[config.mk]
export PLATFORM = asap7
export DESIGN_NAME = id_stage_pipe
export DESIGN_NICKNAME = d
export VERILOG_FILES = /design/src/rtl/id_pkg.sv /design/src/rtl/Decoder.sv /design/src/rtl/rf_param.sv /design/src/rtl/id_stage_pipe.sv
export SDC_FILE = /design/constraint.sdc
export NUM_CORES = 2
export LEC_CHECK = 0
export ABC_AREA = 1
export BUFFER_PORTS_ARGS = -buffer_cell BUFx4_ASAP7_75t_R
export CAP_MARGIN = 20
export CORE_AREA = 1 1 39.4 54.9
export CORNER = BC
export CTS_CLUSTER_DIAMETER = 50
export CTS_CLUSTER_SIZE = 40
export DETAILED_ROUTE_END_ITERATION = 12
export DIE_AREA = 0 0 40.4 55.9
export PLACE_DENSITY = 0.73
export SLEW_MARGIN = 25
export SYNTH_ARGS = -nofsm -noshare
export SYNTH_HDL_FRONTEND = slang
export SYNTH_SLANG_ARGS = --single-unit
[constraint.sdc]
# times in ps, capacitances in fF
create_clock -name clk -period 7100 [get_ports clk]
set_input_delay 0 -clock clk [delete_from_list [all_inputs] [get_ports clk]]
set_output_delay 0 -clock clk [all_outputs]
set_load 5 [all_outputs]
[src/rtl/id_pkg.sv]
// Shared encodings for the decode stage: opcodes, ALU operations, operand sources, access sizes.
package id_pkg;

    typedef enum logic [6:0] {
        OPC_LOAD   = 7'b0000011,
        OPC_STORE  = 7'b0100011,
        OPC_OP     = 7'b0110011,
        OPC_OP_IMM = 7'b0010011,
        OPC_BRANCH = 7'b1100011,
        OPC_LUI    = 7'b0110111
    } opcode_e;

    typedef enum logic [2:0] {
        ALU_ADD = 3'd0,
        ALU_SUB = 3'd1,
        ALU_AND = 3'd2,
        ALU_OR  = 3'd3,
        ALU_XOR = 3'd4,
        ALU_SLL = 3'd5,
        ALU_SRL = 3'd6,
        ALU_SLT = 3'd7
    } alu_e;

    typedef enum logic [1:0] {
        SRC_REG   = 2'd0,
        SRC_IMM   = 2'd1,
        SRC_UPPER = 2'd2
    } alusrc_e;

    typedef enum logic [1:0] {
        SZ_BYTE  = 2'd0,
        SZ_HALF  = 2'd1,
        SZ_WORD  = 2'd2,
        SZ_DWORD = 2'd3
    } size_e;

    // funct3 -> ALU op; sub only applies to the register-register add slot
    function automatic alu_e alu_op(input logic [2:0] f3, input logic sub);
        case (f3)
            3'b000:         return sub ? ALU_SUB : ALU_ADD;
            3'b001:         return ALU_SLL;
            3'b010, 3'b011: return ALU_SLT;
            3'b100:         return ALU_XOR;
            3'b101:         return ALU_SRL;
            3'b110:         return ALU_OR;
            default:        return ALU_AND;
        endcase
    endfunction

endpackage

[src/rtl/Decoder.sv]
// Combinational instruction decoder; register fields are passed through raw for every format.
module Decoder
    import id_pkg::*;
(
    input  logic [31:0] inst,
    input  logic        flush,
    output logic [6:0]  opcode,
    output logic [2:0]  func,
    output logic [4:0]  rs1,
    output logic [4:0]  rs2,
    output logic [4:0]  rd,
    output logic [31:0] imm,
    output logic [1:0]  alusrc,
    output logic [2:0]  aluctrl,
    output logic        mreq,
    output logic        write,
    output logic [1:0]  size,
    output logic        rw
);

    always_comb begin
        opcode  = inst[6:0];
        func    = inst[14:12];
        rs1     = inst[19:15];
        rs2     = inst[24:20];
        rd      = inst[11:7];
        imm     = '0;
        alusrc  = SRC_REG;
        aluctrl = ALU_ADD;
        mreq    = 1'b0;
        write   = 1'b0;
        size    = SZ_BYTE;
        rw      = 1'b0;
        case (inst[6:0])
            OPC_LOAD: begin
                imm    = {{20{inst[31]}}, inst[31:20]};
                alusrc = SRC_IMM;
                mreq   = 1'b1;
                size   = inst[13:12];
                rw     = 1'b1;
            end
            OPC_STORE: begin
                imm    = {{20{inst[31]}}, inst[31:25], inst[11:7]};
                alusrc = SRC_IMM;
                mreq   = 1'b1;
                write  = 1'b1;
                size   = inst[13:12];
            end
            OPC_OP: begin
                aluctrl = alu_op(inst[14:12], inst[30]);
                rw      = 1'b1;
            end
            OPC_OP_IMM: begin
                imm     = {{20{inst[31]}}, inst[31:20]};
                alusrc  = SRC_IMM;
                aluctrl = alu_op(inst[14:12], 1'b0);
                rw      = 1'b1;
            end
            OPC_BRANCH: begin
                imm     = {{19{inst[31]}}, inst[31], inst[7], inst[30:25], inst[11:8], 1'b0};
                aluctrl = ALU_SUB;
            end
            OPC_LUI: begin
                imm    = {inst[31:12], 12'b0};
                alusrc = SRC_UPPER;
                rw     = 1'b1;
            end
            default: ;
        endcase
        if (flush) begin
            opcode  = '0;
            func    = '0;
            rs1     = '0;
            rs2     = '0;
            rd      = '0;
            imm     = '0;
            alusrc  = '0;
            aluctrl = '0;
            mreq    = 1'b0;
            write   = 1'b0;
            size    = '0;
            rw      = 1'b0;
        end
    end

endmodule

[src/rtl/rf_param.sv]
// NREGS x XLEN register file: two async read ports with write-through bypass, one sync write port, x0 fixed at zero.
module rf_param #(
    parameter  int unsigned XLEN  = 32,
    parameter  int unsigned NREGS = 32,
    localparam int unsigned RA_W  = $clog2(NREGS)
) (
    input  logic            clk,
    input  logic            rst,
    input  logic [RA_W-1:0] raddr1,
    input  logic [RA_W-1:0] raddr2,
    output logic [XLEN-1:0] rdata1,
    output logic [XLEN-1:0] rdata2,
    input  logic            wen,
    input  logic [RA_W-1:0] waddr,
    input  logic [XLEN-1:0] wdata
);

    logic [XLEN-1:0] regs_q [NREGS];

    always_ff @(posedge clk or posedge rst) begin
        if (rst) begin
            for (int unsigned i = 0; i < NREGS; i++) begin
                regs_q[i] <= '0;
            end
        end else if (wen && (waddr != '0)) begin
            regs_q[waddr] <= wdata;
        end
    end

    always_comb begin
        rdata1 = '0;
        rdata2 = '0;
        if (raddr1 != '0) begin
            rdata1 = (wen && (waddr == raddr1)) ? wdata : regs_q[raddr1];
        end
        if (raddr2 != '0) begin
            rdata2 = (wen && (waddr == raddr2)) ? wdata : regs_q[raddr2];
        end
    end

endmodule

[src/rtl/id_stage_pipe.sv]
// Decode stage with ID/EX pipeline register, valid/ready handshakes and a load-use interlock.
module id_stage_pipe
    import id_pkg::*;
#(
    parameter  int unsigned XLEN  = 32,
    parameter  int unsigned NREGS = 32,
    localparam int unsigned RA_W  = $clog2(NREGS)
) (
    input  logic            clk,
    input  logic            rst,
    input  logic            in_valid,
    output logic            in_ready,
    input  logic [31:0]     in_inst,
    input  logic            flush,
    input  logic            wb_en,
    input  logic [RA_W-1:0] wb_addr,
    input  logic [XLEN-1:0] wb_data,
    output logic            out_valid,
    input  logic            out_ready,
    output logic [6:0]      opcode,
    output logic [2:0]      func,
    output logic [XLEN-1:0] data1,
    output logic [XLEN-1:0] data2,
    output logic [XLEN-1:0] imm,
    output logic [RA_W-1:0] rs1,
    output logic [RA_W-1:0] rs2,
    output logic [RA_W-1:0] rd,
    output logic [1:0]      alusrc,
    output logic [2:0]      aluctrl,
    output logic            mreq,
    output logic            write,
    output logic [1:0]      size,
    output logic            rw
);

    typedef struct packed {
        logic [6:0]      opcode;
        logic [2:0]      func;
        logic [XLEN-1:0] data1;
        logic [XLEN-1:0] data2;
        logic [XLEN-1:0] imm;
        logic [RA_W-1:0] rs1;
        logic [RA_W-1:0] rs2;
        logic [RA_W-1:0] rd;
        logic [1:0]      alusrc;
        logic [2:0]      aluctrl;
        logic            mreq;
        logic            write;
        logic [1:0]      size;
        logic            rw;
    } bundle_t;

    logic [6:0]      d_opcode;
    logic [2:0]      d_func;
    logic [4:0]      d_rs1, d_rs2, d_rd;
    logic [31:0]     d_imm;
    logic [1:0]      d_alusrc;
    logic [2:0]      d_aluctrl;
    logic            d_mreq, d_write, d_rw;
    logic [1:0]      d_size;
    logic [RA_W-1:0] rs1_a, rs2_a;
    logic [XLEN-1:0] rd1, rd2;

    bundle_t dec_b, bundle_q, bundle_d;
    logic    valid_q, valid_d, hazard;

    // Squash happens at the pipeline register, so the decoder itself never flushes
    Decoder u_dec (
        .inst    (in_inst),
        .flush   (1'b0),
        .opcode  (d_opcode),
        .func    (d_func),
        .rs1     (d_rs1),
        .rs2     (d_rs2),
        .rd      (d_rd),
        .imm     (d_imm),
        .alusrc  (d_alusrc),
        .aluctrl (d_aluctrl),
        .mreq    (d_mreq),
        .write   (d_write),
        .size    (d_size),
        .rw      (d_rw)
    );

    assign rs1_a = d_rs1[RA_W-1:0];
    assign rs2_a = d_rs2[RA_W-1:0];

    rf_param #(.XLEN(XLEN), .NREGS(NREGS)) u_rf (
        .clk    (clk),
        .rst    (rst),
        .raddr1 (rs1_a),
        .raddr2 (rs2_a),
        .rdata1 (rd1),
        .rdata2 (rd2),
        .wen    (wb_en),
        .waddr  (wb_addr),
        .wdata  (wb_data)
    );

    always_comb begin
        dec_b         = '0;
        dec_b.opcode  = d_opcode;
        dec_b.func    = d_func;
        dec_b.data1   = rd1;
        dec_b.data2   = rd2;
        dec_b.imm     = XLEN'($signed(d_imm));
        dec_b.rs1     = rs1_a;
        dec_b.rs2     = rs2_a;
        dec_b.rd      = d_rd[RA_W-1:0];
        dec_b.alusrc  = d_alusrc;
        dec_b.aluctrl = d_aluctrl;
        dec_b.mreq    = d_mreq;
        dec_b.write   = d_write;
        dec_b.size    = d_size;
        dec_b.rw      = d_rw;
    end

    // Load in the ID/EX register whose destination feeds either source field of the incoming instruction
    assign hazard = valid_q & bundle_q.mreq & ~bundle_q.write & bundle_q.rw & (bundle_q.rd != '0)
                  & ((bundle_q.rd == rs1_a) | (bundle_q.rd == rs2_a));

    assign in_ready = ~rst & ~flush & ~hazard & (~valid_q | out_ready);

    always_comb begin
        valid_d  = valid_q;
        bundle_d = bundle_q;
        if (flush) begin
            valid_d = 1'b0;
        end else if (~valid_q | out_ready) begin
            if (in_valid & ~hazard) begin
                valid_d  = 1'b1;
                bundle_d = dec_b;
            end else begin
                valid_d = 1'b0;
            end
        end
    end

    always_ff @(posedge clk or posedge rst) begin
        if (rst) begin
            valid_q  <= 1'b0;
            bundle_q <= '0;
        end else begin
            valid_q  <= valid_d;
            bundle_q <= bundle_d;
        end
    end

    assign out_valid = valid_q;
    assign opcode    = bundle_q.opcode;
    assign func      = bundle_q.func;
    assign data1     = bundle_q.data1;
    assign data2     = bundle_q.data2;
    assign imm       = bundle_q.imm;
    assign rs1       = bundle_q.rs1;
    assign rs2       = bundle_q.rs2;
    assign rd        = bundle_q.rd;
    assign alusrc    = bundle_q.alusrc;
    assign aluctrl   = bundle_q.aluctrl;
    assign mreq      = bundle_q.mreq;
    assign write     = bundle_q.write;
    assign size      = bundle_q.size;
    assign rw        = bundle_q.rw;

endmodule

==> metrics.txt <==
Final Skew 12.4 ps; Compound-Gate Fraction of Synth Area 0.333; leakage 571 nW; Port Buffers 207; Die Span Y 55.9 um; first-pass GRT wire length 47,600 um; cell with the most instances after synthesis NAND2x1; crit path kind in -> reg; pre-CTS WS 6647 ps; Startpoint Class input port; Final Power 0.000697 W; unrepaired setup endpoints after global routing false; final WL 33,200 um; Area growth syn-to-layout 7.98%; DR WL/cell 3.21 um; First DRT Iteration DRCs 2,013; Net Switching 0.000264 W; area share of xor/xnor cells in the synthesized design 0.00286; Routed M4 length 5380 um; final net count 9,931; Clock Power Share 0.210; cts repair resizes 0; Data arrival, critical path 536 ps; worst skew pair latency 79 ps; most instantiated cells after synthesis NAND2x1 (1,235), DFFASRHQNx1 (1,124), NOR2x1 (1,102); CTS root buffer BUFx16f; cell taking the most area after synthesis DFFASRHQNx1; Initial Util 0.547; max-slew headroom at the worst pin 0.173; outcome finished, final reports clean; Reg power frac 0.426; routability cong. 0.586; Setup violations, final 0; MaxCap Viol Count 0; Die ar. 2260 um^2; dpl hpwl 19,300 um; PD cells 573 nW/um^2; largest family of logic cells by synthesized area compound AO/OA/AOI/OAI gates; All-Layer GR Usage 0.173; Syn Area/Cell 0.129 um^2; CTS clk-pin slew, worst paths 23 ps; core area 2060 um^2; max incr delay on CP 93 ps; Final Max Tran Viols 0; Inserted Diodes 0; Synth Warn # 1; total global routing overflow 0; DRT antenna net count 0; Synth Cell Area 1130 um^2; critical path capture point type register; Yosys top cell area share 0.378; ys async rst share 1.00; final worst slack 6624 ps; Distinct cells, synth 35; post-synthesis sequential area ratio 0.378; CP cell instances BUFx2 > BUFx12 > INVx6 > NOR2x2 > INVx1 > BUFx3 > OAI21x1 > OAI21x1 > NOR2x1 > OAI21x1 > NOR2x1 > BUFx2 > OAI21x1 > BUFx2; Clock Sinks 1,124; worst min path class in -> async; Clock Path Buffers 3; CTS buffer count 34; critical path's top delay family buffers and inverters; largest net degree at the start of global routing 117; # DRC 0; fraction of layout cells with a size suffix above 1 0.145; CP max FO 75; Worst Path Required 7160 ps; Bufs and invs on worst path 7; H-tree Lvls 2; via/cell ratio 8.39; Synth area leaders DFFASRHQNx1 (38%), OAI21x1 (10%), AOI21x1 (10%); Worst path slowest cell INVx6; Std-Cell Rows 199; simple logic cell fraction of the synthesized area 0.200; Via Count 86,850; Peak VDD IR 0.342 mV; Die X 40.4 um; fin area 1220 um^2; DP Area 1170 um^2; cell internal pwr 0.000432 W; ys flop type DFFASRHQNx1; Ports 208; Worst-Margin Slew 265 ps; Syn Inst Count 8,717; M2 Wirelength 9920 um; drt first pass iters 4; cell repeated most along the worst path OAI21x1; M3 routed WL 17,200 um; Hold Vio Cnt, Final 0; Fillers 10,790; f_max 2.10 GHz; adder-cell share of the synthesized area 0; #FFs+latches synth 1,124; number of global-route vias before repair 75,192; combinational power share 0.364; sw frac 0.379; CTS tree built; fin crit share 0.0670; Setup TNS 0 ps; Final Critical Period 476 ps
power groups by stage:
stage / combinational, W / clock, W / sequential (W)
finish: 0.000254 / 0.000146 / 0.000297
global route: 0.000262 / 0.000151 / 0.000299
CTS: 0.000250 / 0.000145 / 0.000297
detailed placement: 0.000242 / 0 / 0.000303
global placement: 0.000240 / 0 / 0.000302
floorplan: 0.000209 / 0 / 0.000320
final cells by class:
type / count / area, um^2 / share of cell area
repair buffers: 743 / 68.6 / 0.0565
clock inverters: 1 / 0.554 / 0.000456
clock buffers: 37 / 15.6 / 0.0128
multi-input cells: 5991 / 604 / 0.497
flip-flops and latches: 1124 / 426 / 0.350
inverters: 838 / 37.2 / 0.0306
well taps: 498 / 14.5 / 0.0119
tie cells: 1124 / 49.2 / 0.0404
final timing paths:
check	slack (ps)	depth (start not counted)	start	to
worst max-delay path	6624	14	in_inst[20]	data2[11]
worst min-delay path	5	7	rst	rw
worst max register to register	6686	12	rd[0]	data1[30]
worst min register to register	39	1	imm[26]	imm[26]
max in group asynchronous	6807	9	rst	u_rf.regs_q[958]
min in group clk	7	8	in_inst[21]	data2[14]
repair_timing:
| action | 4_1_cts | 5_1_grt |
|---|---|---|
| hold buffers | 391 | 1 |
| endpoints found under the hold margin | 652 | 1 |
| setup buffers | 0 | 0 |
metal layers:
metal,track usage,share of wire
M2,0.394,0.30
M5,0.0233,0.020
M6,0,0.000090
M3,0.378,0.52
M7,0,0.00015
M4,0.0463,0.16
cells by family after synthesis:
group           after synthesis
xor+xnor                     20
flops                      1124
simple gates               2496
compound gates             3475
other cells                   1
buf+inv                    1601
flip-flops by register name, summed over array words and instances, names as in the netlist, 3 cells and up:
register / cells
u_rf.regs_q: 992
data1: 32
data2: 32
imm: 32
opcode: 7
rd: 5
rs1: 5
rs2: 5
aluctrl: 3
func: 3
placed cells by master (no fill, tap or decap), types with 17 or more instances in the layout:
| master | n |
|---|---|
| NAND2x1 | 1223 |
| DFFASRHQNx1 | 1124 |
| TIEHIx1 | 1124 |
| NOR2x1 | 1101 |
| OAI21x1 | 1001 |
| AOI21x1 | 961 |
| AO21x1 | 903 |
| INVx1 | 824 |
| OA21x2 | 536 |
| BUFx2 | 392 |
| BUFx4 | 204 |
| BUFx3 | 89 |
| NAND3x1 | 70 |
| AOI211x1 | 66 |
| AND2x2 | 40 |
| BUFx6f | 37 |
| BUFx24 | 32 |
| NAND2x2 | 26 |
| BUFx16f | 20 |
| AND3x1 | 19 |
| XNOR2x2 | 17 |
stage by stage:
step	util	std cells	hold slack, ps
finish	0.590	10356	4.97
global route	0.590	10356	2.74
CTS	0.589	10345	0.745
detailed placement	0.567	9916	21.6
global placement	0.566	9908	21.4
floorplan	-	9840	-0.259
worst min-delay path: stages:
cell,delay (ps)
BUFx2,10
BUFx2,12
BUFx2,12
BUFx4,17
BUFx2,14
INVx3,10
BUFx3,33
Note: power is estimated with default switching activity, not from simulation.
